File: config.mk
export PLATFORM = ihp-sg13g2
export DESIGN_NAME = data_generator
export DESIGN_NICKNAME = d
export VERILOG_FILES = /design/src/rtl/data_generator.sv
export SDC_FILE = /design/constraint.sdc
export NUM_CORES = 1
export LEC_CHECK = 0
export BUFFER_PORTS_ARGS = -buffer_cell sg13g2_buf_2
export CAP_MARGIN = 20
export CORE_AREA = 17 17 80 83
export DETAILED_ROUTE_END_ITERATION = 16
export DIE_AREA = 0 0 97 100
export PLACE_DENSITY = 0.57
export SETUP_SLACK_MARGIN = 0.05
export SKIP_CTS_REPAIR_TIMING = 1
export SYNTH_ARGS = -nofsm -noshare
export SYNTH_HDL_FRONTEND = slang
export SYNTH_SLANG_ARGS = --single-unit
File: constraint.sdc
create_clock -name clk -period 2.2 [get_ports clk]
set_input_delay 0.22 -clock clk [delete_from_list [all_inputs] [get_ports clk]]
set_output_delay 0.22 -clock clk [all_outputs]
set_load 0.02 [all_outputs]
File: src/rtl/data_generator.sv
// rtl/data_generator.sv - two-packet 4-phase bundled-data sender with synchronised ack
module data_generator #(
   parameter int                      WIDTH_packet = 14,
   parameter logic [WIDTH_packet-1:0] SENDVALUE1   = 14'b11001011111110,
   parameter logic [WIDTH_packet-1:0] SENDVALUE2   = 14'b10101111111101,
   parameter int                      FL           = 2,
   parameter int                      BL           = 1,
   parameter int                      REPEAT       = 0
) (
   input  logic                    clk,
   input  logic                    reset,
   output logic                    req,
   output logic [WIDTH_packet-1:0] data,
   input  logic                    ack,
   output logic [1:0]              sent_count,
   output logic                    done
);

   localparam int MAXL = (FL > BL) ? FL : BL;
   localparam int CW   = (MAXL < 2) ? 1 : $clog2(MAXL + 1);
   localparam logic [CW-1:0] FL_C = CW'(FL);
   localparam logic [CW-1:0] BL_C = CW'(BL);

   typedef enum logic [2:0] {
      FL_WAIT = 3'd0,
      REQ_HI  = 3'd1,
      REQ_LO  = 3'd2,
      BL_WAIT = 3'd3,
      DONE    = 3'd4
   } state_t;

   state_t                  state_q, state_d;
   logic [CW-1:0]           cnt_q, cnt_d;
   logic                    idx_q, idx_d;
   logic                    req_q, req_d;
   logic [WIDTH_packet-1:0] data_q, data_d;
   logic [1:0]              sent_q, sent_d;
   logic                    done_q, done_d;
   logic                    ack_meta_q, ack_meta_d;
   logic                    ack_s_q, ack_s_d;

   // ack comes from another clock domain; only ack_s_q may reach the FSM
   always_comb begin
      ack_meta_d = ack;
      ack_s_d    = ack_meta_q;
   end

   always_ff @(posedge clk or posedge reset) begin
      if (reset) begin
         ack_meta_q <= 1'b0;
         ack_s_q    <= 1'b0;
      end else begin
         ack_meta_q <= ack_meta_d;
         ack_s_q    <= ack_s_d;
      end
   end

   always_ff @(posedge clk or posedge reset) begin
      if (reset) begin
         state_q <= FL_WAIT;
         cnt_q   <= '0;
         idx_q   <= 1'b0;
         req_q   <= 1'b0;
         data_q  <= '0;
         sent_q  <= 2'd0;
         done_q  <= 1'b0;
      end else begin
         state_q <= state_d;
         cnt_q   <= cnt_d;
         idx_q   <= idx_d;
         req_q   <= req_d;
         data_q  <= data_d;
         sent_q  <= sent_d;
         done_q  <= done_d;
      end
   end

   always_comb begin
      state_d = state_q;
      cnt_d   = cnt_q;
      idx_d   = idx_q;
      req_d   = req_q;
      data_d  = data_q;
      sent_d  = sent_q;
      done_d  = done_q;
      case (state_q)
         FL_WAIT: begin
            // once the latency has elapsed the counter parks until the receiver has released ack
            if (cnt_q != FL_C) begin
               cnt_d = cnt_q + 1'b1;
            end else if (!ack_s_q) begin
               req_d   = 1'b1;
               data_d  = idx_q ? SENDVALUE2 : SENDVALUE1;
               cnt_d   = '0;
               state_d = REQ_HI;
            end
         end
         REQ_HI: begin
            if (ack_s_q) begin
               req_d   = 1'b0;
               state_d = REQ_LO;
            end
         end
         REQ_LO: begin
            if (!ack_s_q) begin
               if (sent_q != 2'd3) begin
                  sent_d = sent_q + 2'd1;
               end
               cnt_d   = '0;
               state_d = BL_WAIT;
            end
         end
         BL_WAIT: begin
            if (cnt_q != BL_C) begin
               cnt_d = cnt_q + 1'b1;
            end else begin
               cnt_d = '0;
               if (!idx_q) begin
                  idx_d   = 1'b1;
                  state_d = FL_WAIT;
               end else if (REPEAT != 0) begin
                  idx_d   = 1'b0;
                  state_d = FL_WAIT;
               end else begin
                  done_d  = 1'b1;
                  state_d = DONE;
               end
            end
         end
         DONE: begin
            state_d = DONE;
         end
         default: begin
            state_d = FL_WAIT;
         end
      endcase
   end

   assign req        = req_q;
   assign data       = data_q;
   assign sent_count = sent_q;
   assign done       = done_q;

endmodule

== Word level (Yosys, flattened, before mapping) ==
Cells that the tools add are included.
Word-level totals
  bits in read-only memories: 0
  register bits after elaboration: 26
  bits in latches: 0
  word-level logic and storage cells: 51
  memories kept: 0
  memory bits (writable): 0
Cells by class
  equality and inequality tests: 12
  bitwise logic cells: 3
  reductions and logical operators: 9
  magnitude comparators: 0
  shifts and indexed selects: 0
  divide/modulo/power cells: 0
  mux-type cells: 16
  multipliers: 0
  add/subtract/negate cells: 2
Operators with widths (count)
  2-to-1 mux 3 bit: 6
  case mux 3 bit (5 select lines): 1
  != test 2 bit, second input constant: 7
  2-to-1 mux 13 bit: 1
  AND reduction 3 bit: 3
  equality test 3 x 2 -> 1 bit, second input constant: 2
  2-to-1 mux 2 bit: 3
  case mux 2 bit (3 select lines): 1
  AND reduction 5 bit: 1
  adder 2 x 1 -> 2 bit, second input constant: 2
  AND reduction 4 bit: 1
  equality test 3 x 1 -> 1 bit, second input constant: 1
  equality test 3 bit, second input constant: 1
  zero test 3 bit: 1
  2-to-1 mux 1 bit: 3
  NOT 1 bit: 3
  nonzero test 3 bit: 1
  != test 2 x 1 -> 1 bit, second input constant: 1
  case mux 1 bit (2 select lines): 1
  AND reduction 2 bit: 1
  nonzero test 2 bit: 1

== Depth between registers and ports, before layout ==
Gate-level depths: netlist of run 1.
  depth after elaboration: 3
  mapped depth: 4

== Worst setup path before layout of run 1 ==
Ideal clock, no wire load.
  path kind: reg-to-reg
  from: register state_q[2]
  to: register data_q[11] (netlist: data[11])
  path slack: 1.397 ns
  data arrival time: 0.683 ns
  required time: 2.081 ns
  cell stages (with the launch flop): 4
  path through: dfrbpq_1 -> nor2_2 -> nand4_1 -> mux2_1
Between the ends
  word-level cells in the longest chain between the ends: 2
Ends and longest elaborated chain
  start: declaration: line 32  | state_t state_q, state_d;
  start signal: assignment: line 68  | state_q <= state_d;
  zero test 3 bit: line 86  | case (state_q)
  AND reduction 3 bit (no line)
  end signal: assignment: line 72  | data_q <= data_d;
  end: declaration: line 36  | logic [WIDTH_packet-1:0] data_q, data_d;
No other way between the ends.
A chain may end at the register's enable or synchronous reset.

== Worst setup path after layout of run 1 ==
  from: register state_q[0]
  to: register data_q[11] (netlist: data[11])
The elaborated chain is that of the path after synthesis.

==> run metrics, run 1 <==
Post-DP HPWL=1603 um; placer congestion estimate=0.4634; area leader, netlist=dfrbpq_1; kind of critical path=flop to flop; I/O pin count=21; Slew headroom=0.8890; Ys Warns=1; fmax=1017 MHz; post-synthesis mux area share=0.04208; Post-Syn Area per Cell=17.97 sq um; initial antenna violation count=0; crit share post-route=0.4470; sequential-to-total area share from yosys stat=0.5680; CP max FO=8; fin crit period=0.9835 ns; Routed WL=2090 um; compound-gate portion of the synthesized area=0.08693; most frequent cells in the layout=buf_2, dfrbpq_1, inv_1, o21ai_1; Distinct cells, synth=25; GRT Total Usage=0.03354; Yosys reg bits=15; crit start category=flop; pin count of the biggest net entering global routing=9; die footprint=0.009700 sq mm; max-fanout violation count=0; Peak VDD IR=0.004396 V; Worst-Skew Late Latency=0.18 ns; RSZ-0062 raised after global routing=false; top cells by area, synth=dfrbpq_1, buf_1, mux2_1, o21ai_1, a21o_1; fillers=247; XOR/XNOR Fraction of Synth Area=0; Power Dens Cells=722.5 mW/mm^2; Reg area=734.8 sq um; CTS Buf Count=5; area of the core=0.003774 sq mm; CTS Buffer Depth=2; Synth top area share=0.5680; CTS Sinks=15; Clock transition at path regs=0.05 ns; Setup Skew=0.004777 ns; Multi-input gate area=413.7 sq um; Synth Instances=72; Setup-failing EPs final=0; DRC viols=0; root buffer cell=buf_2; Ant. Diodes=0; DR WL/cell=23.48 um; Final ANT Viol Nets=0; Die Y=100 um; cell area after synthesis=0.001294 sq mm; Vias=511; Simple-Gate Fraction of Synth Area=0.1907; Port Buf Inserts=19; die width=97 um; leading cell type in the layout, fill and taps excluded=buf_2; Vias/cell=5.742; DR iter-0 viols=62; Hold Path Class=input port to flop; First-pass DRT Iterations=2; Layout area overhead=11.50%; syn nets=75; Critical Path AT=1.05 ns; setup TNS=0 ns; vias in the first global route=556; status=complete, no violations; max-cap violations=0; share of layout cells above drive strength 1=0.3371; starting density of the core=0.3428; r2r setup slk=1.22 ns; Final Hold Vio Count=0; CTS H-tree lvls=2; row count=16; first-pass GRT wire length=3348 um; # Taps=0; TritonCTS clock tree=built; kind of end point of the critical path=flop; nets=93; total leakage power=150.4 nW; CP Data Required Time=2.26 ns; final hold slack=0.1215 ns; combinational family with the most area after synthesis=simple AND/OR/NAND/NOR gates; global route overflow=0; Worst Max-Slew Pin Slew=0.2784 ns; fin. max-slew vios=0
==> state kept, by name, summed over array words and instances (netlist names) <==
signal / count
ack_meta_q: 1
ack_s_q: 1
cnt_q: 2
data: 3
done: 1
idx_q: 1
req: 1
sent_count: 2
state_q: 3
==> worst paths after layout <==
check                                 from          to  cells past startpoint
max in group asynchronous            reset    cnt_q[0]                      3
worst max-delay path            state_q[0]    data[11]                      4
worst max register to register  state_q[0]    data[11]                      4
min in group asynchronous            reset  ack_meta_q                      2
worst min-delay path                   ack  ack_meta_q                      1
worst min register to register  ack_meta_q     ack_s_q                      0
==> routing by layer <==
metal / global-route usage / vias to the layer above / wire length (um) / share of wire
Metal4: 0 / 0 / 21 / 0.010
Metal1: - / 273 / - / -
Metal2: 0.08205 / 234 / 1096 / 0.52
Metal5: 0 / - / 0 / 0
Metal3: 0.05583 / 4 / 973 / 0.47
==> worst max-delay path, stage by stage (launching register included) <==
cell and delay, ns:
dfrbpq_1 0.19, buf_1 0.14, nor2_2 0.07, nand4_1 0.27, mux2_1 0.20
==> report_power, final <==
part,internal (W),switching [W]
Sequential,0.000500,0.0000517
Clock,0.0000462,0.0000609
Combinational,0.000169,0.000214
==> per-stage QoR <==
stage	power, W	std cells	setup slack (ns)	util	instance area, sq um
4_1_cts	0.001055	89	1.202	0.3822	1442
2_1_floorplan	0.0008417	72	1.397	-	1294
3_3_place_gp	0.0009407	83	1.231	0.3688	1392
5_1_grt	0.001108	89	1.095	0.3822	1442
3_5_place_dp	0.0009476	83	1.232	0.3688	1392
6_report	0.001042	89	1.217	0.3822	1442
==> cell type report <==
class | count | share of cell area
tie cells | 1 | 0.005031
inverters | 6 | 0.02390
flip-flops and latches | 15 | 0.5094
clock inverters | 1 | 0.003774
multi-input cells | 38 | 0.2868
repair buffers | 23 | 0.1396
clock buffers | 5 | 0.03145
==> Yosys cell counts (all sizes together) <==
library cell and instances:
dfrbpq 15, nand3b 3, nor3 3, o21ai 5, nand2b 4, buf 12, nand2 1, tielo 1
a21oi 2, mux2 3, and2 1, nor2b 3, a22oi 1, nor2 3, nand4 1, inv 6
or2 3, and3 1, nor4 1, a21o 3
==> cell families after synthesis <==
| family | after synthesis |
|---|---|
| flops | 15 |
| simple gates | 24 |
| buf+inv | 18 |
| compound gates | 11 |
| other cells | 1 |
| mux | 3 |
No activity file was read; power rests on OpenSTA's default activity.
==> inputs of run 2 (changes only) <==
==> constraint.sdc (replaced) <==
create_clock -name clk -period 1 [get_ports clk]
set_input_delay 0.1 -clock clk [delete_from_list [all_inputs] [get_ports clk]]
set_output_delay 0.1 -clock clk [all_outputs]
set_load 0.02 [all_outputs]
==> run metrics, run 2 (synthesis gave the netlist of run 1 again) <==
fin crit period=0.8610 ns (-0.1225 ns); Routed WL=2058 um (-1.5%); pin count of the biggest net entering global routing=9 (unchanged); starting density of the core=0.3428 (unchanged); Clock transition at path regs=0.04 ns (about the same); leading cell type in the layout, fill and taps excluded=buf_2; Sw Share=0.3130 (-0.0003631); DR iter-0 viols=29 (-53%); die width=97 um (unchanged); logic gate share of total power=0.370 (+0.002); setup TNS=0 ns (unchanged); CTS Buffer Depth=2 (unchanged); status=complete, no violations; TritonCTS clock tree=built; CTS Buf Count=5 (unchanged); Hold Path Class=input port to async pin; Final Hold Vio Count=0 (unchanged); RSZ-0062 raised after global routing=false; root buffer cell=buf_2; vias in the first global route=535 (-3.8%); crit start category=flop; Die Y=100 um (unchanged); Setup-failing EPs final=0 (unchanged); max-fanout violation count=0 (unchanged); fin. max-slew vios=0 (unchanged); CTS Sinks=15 (unchanged); share of layout cells above drive strength 1=0.3370 (about the same); internal power=0.001581 W (+120%); max-cap violations=0 (unchanged); CP Data Required Time=1.05 ns (-1.21 ns); most frequent cells in the layout=buf_2, dfrbpq_1, inv_1, o21ai_1, buf_1; share of power burned in registers=0.530 (about the same); row count=16 (unchanged); nets=96 (+3.2%); Final ANT Viol Nets=0 (unchanged); pre-CTS worst setup slack=0.1560 ns (-1.076 ns); Vias/cell=5.457 (-5.0%); Clock power frac=0.100 (-0.003); Critical Path AT=0.91 ns (-0.14 ns); Setup Skew=0.007443 ns (+0.002666 ns); PnR worst setup slack=0.1390 ns (-1.078 ns); DRC viols=0 (unchanged); Pwr Total=0.002301 W (+120%); Worst Max-Slew Pin Slew=0.2741 ns (-0.004336 ns); die footprint=0.009700 sq mm (unchanged); GRT Total Usage=0.03376 (+0.0002229); DR WL/cell=22.37 um (-4.7%); kind of end point of the critical path=flop; first-pass GRT wire length=3290 um (-1.7%); crit share post-route=0.8610 (+0.4139); P_sw=0.0007202 W (+120%); Vias=502 (-1.8%); Ant. Diodes=0 (unchanged); CP max FO=6 (-2); Worst-Skew Late Latency=0.18 ns (about the same); Power Dens Cells=1560 mW/mm^2 (+120%); Layout area overhead=14.03%; I/O pin count=21 (unchanged); kind of critical path=flop to flop; initial antenna violation count=0 (unchanged); Post-DP HPWL=1642 um (+2.5%); fillers=236 (-4.5%); CTS H-tree lvls=2 (unchanged); Peak VDD IR=0.005951 V (+35%); total leakage power=151.9 nW (+0.99%); global route overflow=0 (unchanged); # Taps=0 (unchanged); First-pass DRT Iterations=4 (+2); placer congestion estimate=0.4620 (-0.30%); fmax=1161 MHz (+14%); area of the core=0.003774 sq mm (unchanged); Slew headroom=0.8907 (+0.001729); Port Buf Inserts=19 (unchanged)
==> run 2: cell count changes in the layout (fill, tap and decap cells not counted), sizes merged <==
| cell | before | now |
|---|---|---|
| buf | 28 | 30 |
| dlygate4sd3 | 0 | 1 |
==> run 2: area by class of cell <==
cell class	instances	area, sq um	area share
repair buffers	26	234.1	0.1587
clock inverters	1	5.443	0.003690
flip-flops and latches	15	734.8	0.4982
clock buffers	5	45.36	0.03075
tie cells	1	7.258	0.004920
multi-input cells	38	413.7	0.2804
inverters	6	34.47	0.02337
==> run 2: layer usage <==
metal	vias to the layer above	GRT usage	wire [um]
Metal5	-	0	0
Metal4	0	0	26
Metal3	11	0.05583	954
Metal2	212	0.08311	1078
Metal1	279	-	-
==> run 2: stage by stage <==
stage | instance area, sq um | util | hold slack [ns] | cells
after detailed placement | 1408 | 0.3731 | 0.1897 | 85
after CTS | 1459 | 0.3865 | -0.002166 | 91
after floorplan | 1294 | - | 0.1322 | 72
after global placement | 1408 | 0.3731 | 0.1885 | 85
after global routing | 1475 | 0.3909 | 0.1858 | 92
final | 1475 | 0.3909 | 0.1896 | 92
==> run 2: worst paths after layout <==
check,from,end,slack (ns),depth (start not counted)
min,reset,ack_s_q,0.19,2
max,state_q[0],cnt_q[1],0.14,4
min in group clk,ack_meta_q,ack_s_q,0.20,0
max in group asynchronous,reset,state_q[2],0.60,3
max reg2reg,state_q[0],cnt_q[1],0.14,4
min reg2reg,ack_meta_q,ack_s_q,0.20,0
==> run 2: power groups by stage <==
stage	Combinational, W	Clock (W)	Sequential, W
after floorplan	0.000560	0	0.00129
after global placement	0.000849	0	0.00123
after detailed placement	0.000861	0	0.00123
after CTS	0.000862	0.000237	0.00123
after global routing	0.000930	0.000265	0.00125
final	0.000851	0.000231	0.00122
==> run 2: critical path: stages, from the launching register on <==
cell and delay (ns):
dfrbpq_1 0.22, buf_1 0.12, nor3_1 0.20, a22oi_1 0.13, o21ai_1 0.06
==> inputs of run 3 (changes only) <==
--- a/config.mk
+++ b/config.mk
@@ -5,12 +5,13 @@
 export SDC_FILE = /design/constraint.sdc
 export NUM_CORES = 1
 export LEC_CHECK = 0
+export ABC_AREA = 1
 export BUFFER_PORTS_ARGS = -buffer_cell sg13g2_buf_2
 export CAP_MARGIN = 20
 export CORE_AREA = 17 17 80 83
 export DETAILED_ROUTE_END_ITERATION = 16
 export DIE_AREA = 0 0 97 100
-export PLACE_DENSITY = 0.57
+export PLACE_DENSITY = 0.61
 export SETUP_SLACK_MARGIN = 0.05
 export SKIP_CTS_REPAIR_TIMING = 1
 export SYNTH_ARGS = -nofsm -noshare
==> run metrics, run 3 <==
status=complete, no violations; CTS Buffer Depth=2 (unchanged); Yosys reg bits=15 (unchanged); CTS H-tree lvls=2 (unchanged); sequential-to-total area share from yosys stat=0.5082 (-0.05987); Routed WL=2616 um (+27%); Final ANT Viol Nets=0 (unchanged); CP max FO=5 (-1); top cells by count, synth=dfrbpq_1, inv_1, nand2_1; nets=132 (+38%); Synth Flop Type=dfrbpq_1; Post-DP HPWL=1900 um (+16%); Setup Skew=0.006926 ns (-0.0005171 ns); Distinct cells, synth=18 (-28%); max-fanout violation count=0 (unchanged); Ant. Diodes=0 (unchanged); Vias=715 (+42%); first-pass GRT wire length=3772 um (+15%); TritonCTS clock tree=built; pin count of the biggest net entering global routing=9 (unchanged); # Taps=0 (unchanged); DR WL/cell=20.44 um (-8.6%); CTS Buf Count=5 (unchanged); crit-path cells=nor2_2, buf_1, buf_1, nand3_1, nand2_1, nor2_1, nor2_1, nor2_1; die footprint=0.009700 sq mm (unchanged); I/O pin count=21 (unchanged); row count=16 (unchanged); count leader, synth=dfrbpq_1; Worst Max-Slew Pin Slew=0.2194 ns (-0.05470 ns); cell area after synthesis=0.001446 sq mm (+12%); CTS Sinks=15 (unchanged); delay of the slowest critical-path stage=0.21 ns (about the same); Worst-Skew Late Latency=0.19 ns (about the same); GRT Total Usage=0.03911 (+0.005349); most frequent cells in the layout=buf_2, inv_1, dfrbpq_1, nand2_1, buf_1; leading cell type in the layout, fill and taps excluded=buf_2; Final Hold Vio Count=0 (unchanged); syn nets=103 (+37%); DRC viols=0 (unchanged); Post-Syn Area per Cell=14.46 sq um (-20%); Port Buf Inserts=19 (unchanged); Synth Instances=100 (+39%); vias in the first global route=646 (+21%); Critical Path AT=0.98 ns (+0.07 ns); Ys Warns=1 (unchanged); top cells by area, synth=dfrbpq_1, nand2_1, buf_1, inv_1, nor2_1; cell mode on critical path=nor2_1; fin. max-slew vios=0 (unchanged); kind of critical path=flop to flop; max-cap violations=0 (unchanged); Vias/cell=5.586 (+2.4%); starting density of the core=0.3832 (+0.04038); die width=97 um (unchanged); area of the core=0.003774 sq mm (unchanged); hold depth=0; CP Data Required Time=1.07 ns (+0.02 ns); DR iter-0 viols=51 (+76%); placer congestion estimate=0.4550 (-1.5%); Synth top area share=0.5082 (-0.05987); crit share post-route=0.9109 (+0.04990); Pwr Total=0.002651 W (+15%); Hold Path Class=flop to flop; Clock transition at path regs=0.05 ns (about the same); global route overflow=0 (unchanged); area leader, netlist=dfrbpq_1; setup TNS=0 ns (unchanged); Power Dens Cells=1559 mW/mm^2 (about the same); share of layout cells above drive strength 1=0.3281 (-0.008832); fin crit period=0.9109 ns (+0.04990 ns); First-pass DRT Iterations=4 (unchanged); fmax=1098 MHz (-5.5%); kind of end point of the critical path=flop; Die Y=100 um (unchanged); total leakage power=136.7 nW (-10%); Layout area overhead=17.57%; Slew headroom=0.9125 (+0.02181); RSZ-0062 raised after global routing=true; initial antenna violation count=0 (unchanged); Worst path slowest cell=dfrbpq_2; path depth of the worst reg2reg path=8 (+4); root buffer cell=buf_2; Peak VDD IR=0.01511 V (+150%); crit start category=flop; Setup-failing EPs final=0 (unchanged)
## run 3: cell types whose count changed after synthesis, sizes merged, moves of 2 or more
cell and delta:
nand3b -3, mux2 -3, a21o -3, nand2 +12
a21oi +4, nor2b -3, or2 -3, nand2b -2
nand3 +7, inv +11, nor2 +12
## run 3: layer usage
layer   track usage  wire length (um)
Metal3      0.05165               881
Metal2       0.1145              1625
Metal4            0               109
Metal5            0                 0
## run 3: worst paths after layout
path                            slack (ns)         end       start
worst max-delay path                  0.09  state_q[0]  state_q[1]
worst min-delay path                  0.19     ack_s_q  ack_meta_q
worst max register to register        0.09  state_q[0]  state_q[1]
worst min register to register        0.19     ack_s_q  ack_meta_q
max in group asynchronous             0.58     data[9]       reset
min in group asynchronous             0.29     ack_s_q       reset
## run 3: logic make-up after synthesis
logic type	synth area share
compound gates	0.08279
buf+inv	0.1543
flops	0.5082
other cells	0.005019
simple gates	0.2497
## run 3: stage by stage
stage	utilization	setup WS, ns	instance area [sq um]	hold slack (ns)	cells
floorplan	-	0.2068	1446	0.1322	100
global placement	0.4058	0.1192	1531	0.1844	110
detailed placement	0.4058	0.06639	1531	0.1863	110
CTS	0.4192	0.05022	1582	-0.007145	116
global route	0.4505	0.02671	1700	0.2121	128
finish	0.4505	0.08913	1700	0.1912	128
## run 3: final cells by class
cell class	instances	area [sq um]
sequential	15	740.3
clock inverter	1	5.443
inverter	17	97.98
timing repair buffer	34	315.7
multi-input combinational	55	488.1
fill	239	2074
clock buffer	5	45.36
tie	1	7.258
## run 3: worst max-delay path, delay by kind of cell (launching register included)
family / cells / cell delay [ns]
flops: 1 / 0.21
simple gates: 6 / 0.42
buf+inv: 2 / 0.18
## run 3: power by group
group / switching, W / internal [W]
clock network: 0.000136 / 0.000102
logic: 0.000702 / 0.000447
registers: 0.000133 / 0.00113
